### config.mk
export PLATFORM = asap7
export DESIGN_NAME = fsmc_fifo_reg
export DESIGN_NICKNAME = d
export VERILOG_FILES = /design/src/rtl/fsmc_fifo_reg.sv
export SDC_FILE = /design/constraint.sdc
export NUM_CORES = 1
export LEC_CHECK = 0
export BUFFER_PORTS_ARGS = -buffer_cell BUFx2_ASAP7_75t_R
export CAP_MARGIN = 20
export CORE_ASPECT_RATIO = 2
export CORE_MARGIN = 1.2
export CORE_UTILIZATION = 52
export CORNER = WC
export CTS_BUF_LIST = BUFx16f_ASAP7_75t_R
export DETAILED_ROUTE_END_ITERATION = 10
export MAX_ROUTING_LAYER = M5
export PLACE_DENSITY_LB_ADDON = 0.25
export REMOVE_ABC_BUFFERS = 1
export SETUP_SLACK_MARGIN = 15.0
export SYNTH_ARGS = -nofsm -noshare
export SYNTH_HDL_FRONTEND = slang
export SYNTH_SLANG_ARGS = --single-unit
### constraint.sdc
# times in ps, capacitances in fF
create_clock -name clk -period 614 [get_ports clk]
set_input_delay 92.1 -clock clk [delete_from_list [all_inputs] [get_ports clk]]
set_output_delay 92.1 -clock clk [all_outputs]
set_load 1 [all_outputs]
### src/rtl/fsmc_fifo_reg.sv
// Register-mapped loopback FIFO slave on the FSMC user side: data-port writes push,
// data-port reads pop (show-ahead), and a status/control port reports level and flags.
module fsmc_fifo_reg #(
  parameter  int DEPTH = 16,
  localparam int CW    = $clog2(DEPTH) + 1,
  localparam int AW    = $clog2(DEPTH)
) (
  input  logic        clk,
  input  logic        reset_n,
  input  logic        en,
  input  logic        sel,
  input  logic        state,
  input  logic [15:0] rd_data,
  output logic [15:0] wr_data,
  output logic        empty,
  output logic        full
);

  // Handshake: en is a one-clk strobe per completed bus access with no back-pressure;
  // sel/state/rd_data are only meaningful while en=1, and wr_data is always valid.

  logic [15:0]   r_mem [DEPTH];
  logic [AW-1:0] r_wp;
  logic [AW-1:0] r_rp;
  logic [CW-1:0] r_cnt;
  logic          r_ovf;
  logic          r_unf;

  logic          w_data_wr;
  logic          w_data_rd;
  logic          w_stat_wr;
  logic          w_push;
  logic          w_pop;
  logic          w_flush;
  logic          w_clear;
  logic          w_ovf_set;
  logic          w_unf_set;
  logic [10:0]   w_cnt_ext;
  logic [15:0]   w_status;
  logic [15:0]   w_head;

  assign empty = (r_cnt == CW'(0));
  assign full  = (r_cnt == CW'(DEPTH));

  assign w_data_wr = en & ~sel & ~state;
  assign w_data_rd = en & ~sel &  state;
  assign w_stat_wr = en &  sel & ~state;

  assign w_push    = w_data_wr & ~full;
  assign w_pop     = w_data_rd & ~empty;
  assign w_ovf_set = w_data_wr &  full;
  assign w_unf_set = w_data_rd &  empty;
  assign w_flush   = w_stat_wr & rd_data[0];
  assign w_clear   = w_stat_wr & rd_data[1];

  // Storage is deliberately left out of reset; only pointers, count and flags reset.
  always_ff @(posedge clk) begin
    if (w_push) begin
      r_mem[r_wp] <= rd_data;
    end
  end

  always_ff @(posedge clk or negedge reset_n) begin
    if (!reset_n) begin
      r_wp  <= '0;
      r_rp  <= '0;
      r_cnt <= '0;
    end else if (w_flush) begin
      r_wp  <= '0;
      r_rp  <= '0;
      r_cnt <= '0;
    end else if (w_push) begin
      r_wp  <= r_wp + AW'(1);
      r_cnt <= r_cnt + CW'(1);
    end else if (w_pop) begin
      r_rp  <= r_rp + AW'(1);
      r_cnt <= r_cnt - CW'(1);
    end
  end

  // Set and clear never coincide: sets come from the data port, clears from status.
  always_ff @(posedge clk or negedge reset_n) begin
    if (!reset_n) begin
      r_ovf <= 1'b0;
      r_unf <= 1'b0;
    end else if (w_clear) begin
      r_ovf <= 1'b0;
      r_unf <= 1'b0;
    end else begin
      if (w_ovf_set) r_ovf <= 1'b1;
      if (w_unf_set) r_unf <= 1'b1;
    end
  end

  assign w_cnt_ext = 11'(r_cnt);
  assign w_status  = {r_ovf, r_unf, full, empty, 1'b0, w_cnt_ext};
  assign w_head    = empty ? 16'h0000 : r_mem[r_rp];
  assign wr_data   = sel ? w_status : w_head;

endmodule

# Word-level counts from Yosys, hierarchy flattened
# Memories as Yosys holds them, arrays and structs flattened.
# Index checks and enable logic that the tools add are counted.
[word_totals]
n_memories = 1
latchBits = 0
ram_bits = 256
rom_bits = 0
output_inout_bits = 18
ff_bits = 15
word_cells = 50
inputBits = 21
[op_classes]
shifts = 0
eq_ne = 2
multipliers = 0
n_reduce_logical = 7
bitwise = 15
n_mux = 16
div = 0
magnitude_cmp = 0
addsub = 4
[memory_table]
columns = ["name", "words", "width", "read_ports", "rd_ports_with_merged_regs", "write_ports", "line", "source"]
rows = [
  ["r_mem", 16, 16, 1, 0, 1, "22", "logic [15:0] r_mem [DEPTH];"],
]
[ops]
columns = ["cell", "count"]
rows = [
  ["16-bit two-way mux", 2],
  ["4-bit two-way mux", 5],
  ["5-bit two-way mux", 3],
  ["1-bit bitwise AND", 11],
  ["4-bit by 1-bit adder with 4-bit output, second input constant", 2],
  ["2-bit nonzero test", 4],
  ["1-bit two-way mux", 6],
  ["5-bit by 1-bit adder with 5-bit output, second input constant", 1],
  ["5-bit equality test, second input constant", 1],
  ["5-bit logical NOT", 1],
  ["5-bit by 1-bit subtractor with 5-bit output, second input constant", 1],
  ["1-bit NOT", 4],
  ["3-bit nonzero test", 1],
  ["2-bit by 1-bit != test with 1-bit output, second input constant", 1],
  ["2-bit AND reduction", 1],
]

# Longest topological paths before layout
# Gate-level depths: netlist of the first run.
[logic_depth]
depth_word = 7
ltp_mapped = 9
depth_no_buf = 6

# Worst setup path after synthesis of the first run
# Ideal clock, no wire load.
[synth_path]
path_type = "register -> output"
start = "register r_rp[0]"
end = "output port wr_data[10]"
path_slack_ps = 107.3
path_stages_with_launch = 8
required_ps = 521.9
t_arrival_ps = 414.6
path_buffers = 2
path_cell_list = "DFFASRHQNx1 -> INVx2 -> BUFx2 -> BUFx2 -> NAND2x1 -> AO33x2 -> OA21x2 -> OA21x2"
[synth_between]
elab_chain_len = 3
[synth_lines]
columns = ["element", "line", "source"]
rows = [
  ["start, declared", "24", "logic [AW-1:0] r_rp;"],
  ["start signal, assigned", "76", "r_rp <= r_rp + AW'(1);"],
  ["memory 16 x 16 bit", "n/a", ""],
  ["16-bit two-way mux", "97", "assign w_head = empty ? 16'h0000 : r_mem[r_rp];"],
  ["16-bit two-way mux", "98", "assign wr_data = sel ? w_status : w_head;"],
  ["end, declared", "14", "output logic [15:0] wr_data,"],
]
# Every way passes these cells.

# Worst setup path after layout of the first run
[layout_path]
start = "register r_rp[0]"
end = "output port wr_data[0]"
# Same word-level chain as after synthesis.

==> flow_summary.html, run 1 <==
<table>
<tr><th>Metric</th><th>Value</th></tr>
<tr><th colspan="2">Yosys</th></tr>
<tr><td>Share of Yosys cell area claimed by the top area cell type</td><td>0.392</td></tr>
<tr><td>Unique masters post-synth</td><td>38</td></tr>
<tr><td>Count of yosys warnings during synthesis</td><td>1</td></tr>
<tr><td>Cell type with the highest aggregate area in the netlist</td><td>DFFHQNx1</td></tr>
<tr><td>Share of flip-flops with an asynchronous set or reset</td><td>0.0554</td></tr>
<tr><td>Flip-flop cell with the highest count after synthesis</td><td>DFFHQNx1</td></tr>
<tr><td>Gate Count Post-Synth</td><td>approximately 1,500</td></tr>
<tr><td>Sequential fraction of the synthesis area</td><td>0.421</td></tr>
<tr><td>Biggest area contributors in the synthesized netlist</td><td>DFFHQNx1, NAND2x1, OA21x2</td></tr>
<tr><td>Combined area of all synthesized cells</td><td>about 190 um^2</td></tr>
<tr><td>Flops &amp; latches, synth</td><td>roughly 270</td></tr>
<tr><td>Average footprint of a synthesized cell</td><td>0.130 um^2</td></tr>
<tr><th colspan="2">Routing</th></tr>
<tr><td>DR vias/cell</td><td>7.56</td></tr>
<tr><td>Drc violations</td><td>0</td></tr>
<tr><td>Routed length per placed instance</td><td>2.49 um</td></tr>
<tr><td>Number of design-rule violations left by the first detailed-router iteration</td><td>310</td></tr>
<tr><td>Routed wire length</td><td>between 4000 and 5000 um</td></tr>
<tr><td>Pre-Repair DR Iteration Count</td><td>4</td></tr>
<tr><td>Routed Antenna Nets</td><td>0</td></tr>
<tr><td>Total vias in the final route</td><td>12,900</td></tr>
<tr><th colspan="2">Setup path</th></tr>
<tr><td>Critical path data required time</td><td>522 ps</td></tr>
<tr><td>Startpoint type of the worst setup path</td><td>flop</td></tr>
<tr><td>Largest fanout of any net on the critical path</td><td>8</td></tr>
<tr><td>Reg-to-reg endpoint</td><td>r_mem[14][7]$_DFFE_PP_</td></tr>
<tr><td>Kind of critical path</td><td>flop to output port</td></tr>
<tr><td>Reg-to-reg startpoint</td><td>r_cnt[2]$_DFFE_PN0P_</td></tr>
<tr><td>Type of element capturing the critical path</td><td>output port</td></tr>
<tr><td>Arrival time reported for the critical path endpoint</td><td>538 ps</td></tr>
<tr><td>Register-to-Register Setup Slack</td><td>83 ps</td></tr>
<tr><td>R2R cell count</td><td>8</td></tr>
<tr><th colspan="2">STA</th></tr>
<tr><td>Final critical-path share of the clock period</td><td>1.03</td></tr>
<tr><td>Worst slew pin tran</td><td>about 180 ps</td></tr>
<tr><td>Final number of hold-violating endpoints</td><td>0</td></tr>
<tr><td>Clock Skew</td><td>10.0 ps</td></tr>
<tr><td>Final-report max-slew violation count</td><td>0</td></tr>
<tr><td>RSZ-0062 raised after global routing</td><td>yes</td></tr>
<tr><td>Post-layout minimum cycle time</td><td>630 ps</td></tr>
<tr><td>Post-route worst setup slack</td><td>-16.0 ps</td></tr>
<tr><td>Worst hold-check slack</td><td>7.72 ps</td></tr>
<tr><td>Rel. slew slack</td><td>0.433</td></tr>
<tr><td>Final setup violation count</td><td>11</td></tr>
<tr><td>Timing-limited maximum frequency</td><td>approximately 1.6 GHz</td></tr>
<tr><th colspan="2">Clock network</th></tr>
<tr><td>CTS sink cnt</td><td>271</td></tr>
<tr><td>Skew-Pair Late Insertion Delay</td><td>slightly below 100 ps</td></tr>
<tr><td>CTS root buf</td><td>BUFx16f</td></tr>
<tr><td>Clock H-tree levels</td><td>1</td></tr>
<tr><td>Clock-pin slew on the worst setup and hold paths</td><td>27 ps</td></tr>
<tr><td>Number of buffers inserted during clock tree synthesis</td><td>15</td></tr>
<tr><td>TritonCTS clock tree</td><td>done</td></tr>
<tr><td>Post-cts hold buffer count</td><td>0</td></tr>
<tr><td>Clock buffer depth</td><td>3</td></tr>
<tr><th colspan="2">Layout</th></tr>
<tr><td>Area of all sequential standard cells</td><td>80.3 um^2</td></tr>
<tr><td>Fraction of final layout cells with drive strength greater than 1</td><td>0.390</td></tr>
<tr><td>Final cell count without fillers</td><td>1,710</td></tr>
<tr><td>NumNets Final</td><td>between 1,500 and 2,000</td></tr>
<tr><td>Layout Area Growth over Synthesis</td><td>7.99%</td></tr>
<tr><td>Filler cell count in the final layout</td><td>1,885</td></tr>
<tr><td>Number of diodes added for antenna fixing</td><td>0</td></tr>
<tr><td>Multi-input combinational cell area</td><td>~94 um^2</td></tr>
<tr><td>Finished Core Util</td><td>0.573</td></tr>
<tr><td>Most used cells in the layout excluding fill and tap cells</td><td>NAND2x1, DFFHQNx1, OA21x2</td></tr>
<tr><td>Commonest non-fill, non-tap cell in the layout</td><td>NAND2x1</td></tr>
<tr><th colspan="2">Pwr</th></tr>
<tr><td>Pleak</td><td>2500 nW</td></tr>
<tr><td>Peak supply drop</td><td>2850 uV</td></tr>
<tr><td>Power per cell area</td><td>8310 nW/um^2</td></tr>
<tr><td>Power, Total</td><td>~1.7 mW</td></tr>
<tr><th colspan="2">Place</th></tr>
<tr><td>Number of port buffers</td><td>38</td></tr>
<tr><td>Final HPWL DP</td><td>2730 um</td></tr>
<tr><td>GPL Wtd Cong</td><td>0.625</td></tr>
<tr><td>Total instance count after detailed placement</td><td>1,651</td></tr>
<tr><th colspan="2">Die</th></tr>
<tr><td>Die X-Extent</td><td>15.9 um</td></tr>
<tr><td>Vertical extent of the die</td><td>29.5 um</td></tr>
<tr><td>I/O pin total</td><td>39</td></tr>
<tr><td>Die ar.</td><td>between 400 and 500 um^2</td></tr>
<tr><td>Core Box Area</td><td>between 300 and 400 um^2</td></tr>
<tr><td>Number of placement rows</td><td>99</td></tr>
<tr><td>Starting utilization of the core area</td><td>0.530</td></tr>
<tr><th colspan="2">Global route</th></tr>
<tr><td>Maximum number of pins on one net before global-route repair</td><td>36</td></tr>
<tr><td>Overall fraction of global-route tracks in use</td><td>0.140</td></tr>
<tr><td>First-pass GRT wire length</td><td>6340 um</td></tr>
<tr><td>Overflow left after global routing</td><td>0</td></tr>
<tr><td>Via count of the first global-routing pass</td><td>11,700</td></tr>
<tr><th colspan="2">Run status</th></tr>
<tr><td>Violations in the final reports</td><td>setup timing</td></tr>
<tr><td>Run status</td><td>finished with violations</td></tr>
<tr><th colspan="2">Hold path</th></tr>
<tr><td>Worst hold-check path type</td><td>input pin to async pin</td></tr>
<tr><th colspan="2">Job</th></tr>
<tr><td>Maximum capacitance violations</td><td>0</td></tr>
</table>
## layer usage
layer | vias to the layer above | global-route usage | wire length, um
M1 | 4944 | - | -
M2 | 7267 | 0.222 | 1460
M3 | 638 | 0.252 | 2390
M4 | 73 | 0.0151 | 295
M5 | 0 | 0.0243 | 119
M6 | 0 | - | 0
M7 | - | - | 0
## report_power, final
group	internal, mW	switching (mW)	total (mW)	leakage [nW]
registers	0.588	0.0734	0.663	871
clock network	0.137	0.142	0.280	117
logic	0.430	0.337	0.768	1510
total	1.16	0.552	1.71	2500
## how the worst max path moves through the flow
| stage | depth (start not counted) | start | end | slack [ps] |
|---|---|---|---|---|
| 6_report | 7 | r_rp[0]$_DFFE_PN0P_ | wr_data[0] | -16 |
| 4_1_cts | 8 | r_rp[0]$_DFFE_PN0P_ | wr_data[9] | -7 |
| 3_3_place_gp | 5 | r_rp[2]$_DFFE_PN0P_ | wr_data[14] | 34 |
| 2_1_floorplan | 5 | r_rp[0]$_DFFE_PN0P_ | wr_data[14] | -815 |
| 3_5_place_dp | 5 | r_rp[2]$_DFFE_PN0P_ | wr_data[4] | 28 |
| 5_1_grt | 7 | r_rp[0]$_DFFE_PN0P_ | wr_data[0] | -21 |
## sequential cells by signal, indices dropped and copies added, names as in the netlist
signal,count
r_cnt,5
r_ovf,1
r_rp,4
r_mem,256
r_wp,4
r_unf,1
## worst max-delay path: stages, from the launching register on
cell         delay, ps
DFFASRHQNx1        102
BUFx3               49
BUFx6f              31
AND2x4              37
OA211x2             59
OR4x1               61
AO222x2             66
BUFx3               30
## logic make-up (layout without fill, tap and decap cells)
kind of cell,Yosys count,count (layout),share of synthesized area
AOI/OAI and AO/OA,425,425,0.243
other,1,15,0.000229
xor gates and xnor gates,7,7,0.00589
and+or+nand+nor,506,506,0.239
buffers and inverters,256,288,0.0905
DFF,271,271,0.421
## final cells by class
class / instances / share of cell area
Sequential cell: 271 / 0.390
Timing Repair Buffer: 127 / 0.0661
Tie cell: 15 / 0.00319
Tap cell: 198 / 0.0280
Multi-Input combinational cell: 938 / 0.455
Clock inverter: 9 / 0.00425
Inverter: 136 / 0.0298
Clock buffer: 15 / 0.0234
Timing Repair inverter: 1 / 0.000425
## what timing repair did
action	4_1_cts	5_1_grt
setup endpoints to repair	16	16
gates resized for setup	67	24
setup buffers	18	6
pin swaps	9	17
cloned	6	5
## cell usage after synthesis (15+ instances only)
library cell  count
NAND2x1         382
DFFHQNx1        256
OA21x2          244
INVx1           131
OA211x2         120
BUFx2            63
AO21x1           31
AND3x1           30
OR4x1            27
BUFx3            24
BUFx6f           23
AND2x2           15
DFFASRHQNx1      15
NOR2x1           15
## per-stage QoR
| step | setup slack (ps) | cell area (um^2) | TNS (ps) |
|---|---|---|---|
| after detailed placement | 28.4 | 194 | 0 |
| final | -16.0 | 206 | -91.8 |
| after CTS | -6.58 | 204 | -59.4 |
| after floorplan | -815 | 180 | -13505 |
| after global routing | -21.4 | 206 | -234 |
| after global placement | 34.0 | 194 | 0 |
Power figures use the tool's default switching activity.
==> run 2, diff against run 1 <==
BUFFER_PORTS_ARGS = default   (was -buffer_cell BUFx2_ASAP7_75t_R)
DONT_BUFFER_PORTS = 1   (was default)
REMOVE_ABC_BUFFERS = default   (was 1)
==> run 2 against run 1 <==
The flow now finishes without violations. Register-to-register slack worse by 23 ps. Non-clock buffer count is 58 lower. Die area stayed put. Sequential power hardly changed. Clock skew hardly changed. Cell count is 3.2% lower.
==> flow_summary.html, run 2 (synthesis results as in run 1) <==
<table>
<tr><th>Metric</th><th>Value</th></tr>
<tr><th colspan="2">Layout</th></tr>
<tr><td>Fraction of final layout cells with drive strength greater than 1</td><td>0.369</td></tr>
<tr><td>Largest registers</td><td>r_mem x256, r_cnt x5</td></tr>
<tr><td>Layout Area Growth over Synthesis</td><td>5.39%</td></tr>
<tr><td>NumNets Final</td><td>1,469</td></tr>
<tr><td>Final cell count without fillers</td><td>about 1,700</td></tr>
<tr><td>Most used cells in the layout excluding fill and tap cells</td><td>NAND2x1, DFFHQNx1, OA21x2</td></tr>
<tr><td>Number of diodes added for antenna fixing</td><td>0</td></tr>
<tr><td>Commonest non-fill, non-tap cell in the layout</td><td>NAND2x1</td></tr>
<tr><td>Largest reg by FF count</td><td>r_mem</td></tr>
<tr><td>Flip-flop count of the largest register after layout</td><td>about 260</td></tr>
<tr><th colspan="2">Routing</th></tr>
<tr><td>Pre-Repair DR Iteration Count</td><td>4</td></tr>
<tr><td>Number of design-rule violations left by the first detailed-router iteration</td><td>200</td></tr>
<tr><td>DR vias/cell</td><td>7.71</td></tr>
<tr><td>Routed wire length</td><td>4250 um</td></tr>
<tr><td>Routed length per placed instance</td><td>2.57 um</td></tr>
<tr><td>Drc violations</td><td>0</td></tr>
<tr><td>Total vias in the final route</td><td>12,800</td></tr>
<tr><td>Routed Antenna Nets</td><td>0</td></tr>
<tr><th colspan="2">STA</th></tr>
<tr><td>Rel. slew slack</td><td>0.373</td></tr>
<tr><td>Timing-limited maximum frequency</td><td>1.66 GHz</td></tr>
<tr><td>Clock Skew</td><td>~10 ps</td></tr>
<tr><td>Final number of hold-violating endpoints</td><td>0</td></tr>
<tr><td>Final critical-path share of the clock period</td><td>0.981</td></tr>
<tr><td>Final setup violation count</td><td>0</td></tr>
<tr><td>Worst slew pin tran</td><td>201 ps</td></tr>
<tr><td>RSZ-0062 raised after global routing</td><td>yes</td></tr>
<tr><td>Final-report max-slew violation count</td><td>0</td></tr>
<tr><td>Post-layout minimum cycle time</td><td>602 ps</td></tr>
<tr><td>Post-route setup TNS</td><td>0 ps</td></tr>
<tr><th colspan="2">Job</th></tr>
<tr><td>Maximum capacitance violations</td><td>0</td></tr>
<tr><th colspan="2">Setup path</th></tr>
<tr><td>Type of element capturing the critical path</td><td>output port</td></tr>
<tr><td>Arrival time reported for the critical path endpoint</td><td>~510 ps</td></tr>
<tr><td>Largest fanout of any net on the critical path</td><td>16</td></tr>
<tr><td>Critical path data required time</td><td>522 ps</td></tr>
<tr><td>Reg-to-reg endpoint</td><td>r_mem[1][14]$_DFFE_PP_</td></tr>
<tr><td>Reg-to-reg startpoint</td><td>r_cnt[0]$_DFFE_PN0P_</td></tr>
<tr><td>Register-to-Register Setup Slack</td><td>slightly below 60 ps</td></tr>
<tr><td>Kind of critical path</td><td>flop to output port</td></tr>
<tr><td>Startpoint type of the worst setup path</td><td>flop</td></tr>
<tr><td>R2R cell count</td><td>8</td></tr>
<tr><th colspan="2">Hold path</th></tr>
<tr><td>Worst hold-check path type</td><td>input pin to flop</td></tr>
<tr><td>Hold path startpoint</td><td>rd_data[4]</td></tr>
<tr><td>Worst hold path endpoint</td><td>r_mem[15][4]$_DFFE_PP_</td></tr>
<tr><td>Worst Hold Path Cells</td><td>1</td></tr>
<tr><th colspan="2">Global route</th></tr>
<tr><td>Overall fraction of global-route tracks in use</td><td>0.140</td></tr>
<tr><td>Maximum number of pins on one net before global-route repair</td><td>53</td></tr>
<tr><td>Overflow left after global routing</td><td>0</td></tr>
<tr><td>First-pass GRT wire length</td><td>6330 um</td></tr>
<tr><td>Via count of the first global-routing pass</td><td>11,300</td></tr>
<tr><th colspan="2">Place</th></tr>
<tr><td>GPL Wtd Cong</td><td>0.656</td></tr>
<tr><td>Total instance count after detailed placement</td><td>1,606</td></tr>
<tr><td>Final HPWL DP</td><td>2750 um</td></tr>
<tr><td>Number of port buffers</td><td>0</td></tr>
<tr><th colspan="2">Pwr</th></tr>
<tr><td>Pleak</td><td>2420 nW</td></tr>
<tr><td>Peak supply drop</td><td>3280 uV</td></tr>
<tr><td>Power per cell area</td><td>approximately 8200 nW/um^2</td></tr>
<tr><th colspan="2">Die</th></tr>
<tr><td>Core Box Area</td><td>359 um^2</td></tr>
<tr><td>Starting utilization of the core area</td><td>0.530</td></tr>
<tr><td>Vertical extent of the die</td><td>29.5 um</td></tr>
<tr><td>Number of placement rows</td><td>99</td></tr>
<tr><td>Die ar.</td><td>470 um^2</td></tr>
<tr><td>Die X-Extent</td><td>15.9 um</td></tr>
<tr><td>I/O pin total</td><td>39</td></tr>
<tr><th colspan="2">Clock network</th></tr>
<tr><td>CTS root buf</td><td>BUFx16f</td></tr>
<tr><td>Clock-pin slew on the worst setup and hold paths</td><td>27 ps</td></tr>
<tr><td>CTS sink cnt</td><td>271</td></tr>
<tr><td>TritonCTS clock tree</td><td>done</td></tr>
<tr><td>Clock buffer depth</td><td>3</td></tr>
<tr><td>Number of buffers inserted during clock tree synthesis</td><td>15</td></tr>
<tr><td>Clock H-tree levels</td><td>1</td></tr>
<tr><td>Skew-Pair Late Insertion Delay</td><td>99 ps</td></tr>
<tr><th colspan="2">Run status</th></tr>
<tr><td>Run status</td><td>finished clean</td></tr>
</table>
-- run 2: layout make-up --
class / count / area (um^2)
Sequential cell: 271 / 80.3
Tie cell: 15 / 0.656
Fill cell: 1905 / 158
Clock inverter: 11 / 1.02
Clock buffer: 15 / 4.81
Inverter: 136 / 6.12
Timing Repair Buffer: 69 / 8.19
Multi-Input combinational cell: 940 / 94.0
Tap cell: 198 / 5.77
-- run 2: through the flow --
step,hold WS (ps),setup WS (ps),power (mW),util,instance area (um^2)
CTS,1.66,13.6,1.63,0.556,200
finish,4.22,11.6,1.65,0.559,201
global route,0.108,-4.00,1.70,0.559,201
detailed placement,64.3,50.3,1.31,0.530,191
floorplan,63.9,107,1.25,-,191
global placement,64.4,56.2,1.31,0.530,191
-- run 2: worst max-delay path by stage --
stage	start	to	slack [ps]	depth (start not counted)
finish	r_rp[0]$_DFFE_PN0P_	wr_data[0]	12	7
global route	r_rp[0]$_DFFE_PN0P_	wr_data[12]	-4	6
CTS	r_rp[0]$_DFFE_PN0P_	wr_data[12]	14	6
detailed placement	r_rp[1]$_DFFE_PN0P_	wr_data[15]	50	5
global placement	r_rp[1]$_DFFE_PN0P_	wr_data[15]	56	5
floorplan	r_rp[0]$_DFFE_PN0P_	wr_data[10]	107	7
-- run 2: routing by layer --
| metal | vias up | track usage | wire length (um) | part of all wire |
|---|---|---|---|---|
| M6 | 0 | - | 0 | 0 |
| M2 | 7207 | 0.233 | 1500 | 0.35 |
| M4 | 88 | 0.0206 | 368 | 0.087 |
| M1 | 4834 | - | - | - |
| M3 | 627 | 0.243 | 2280 | 0.54 |
| M5 | 0 | 0.0204 | 100 | 0.024 |
| M7 | - | - | 0 | 0 |
-- run 2: worst max-delay path, cell delays in order (launching register included) --
cell	delay (ps)
DFFASRHQNx1	94
BUFx6f	42
INVx6	27
BUFx12f	38
NAND2x1	14
OA211x2	56
OR4x1	66
AO222x2	72
-- run 2: timing repair --
action / in CTS / in global routing
cloned: 4 / 3
pin swaps: 2 / 6
resized for setup: 56 / 13
setup buffers: 13 / 0
hold endpoints to repair: 16 / 1
endpoints found under the setup margin: 16 / 16
hold buffers: 2 / 1
-- run 2: power by group --
part           internal (mW)  leakage (nW)  switching (mW)
logic                  0.385          1430           0.317
clock network          0.138           119           0.145
registers              0.589           871          0.0751
total                   1.11          2420           0.537
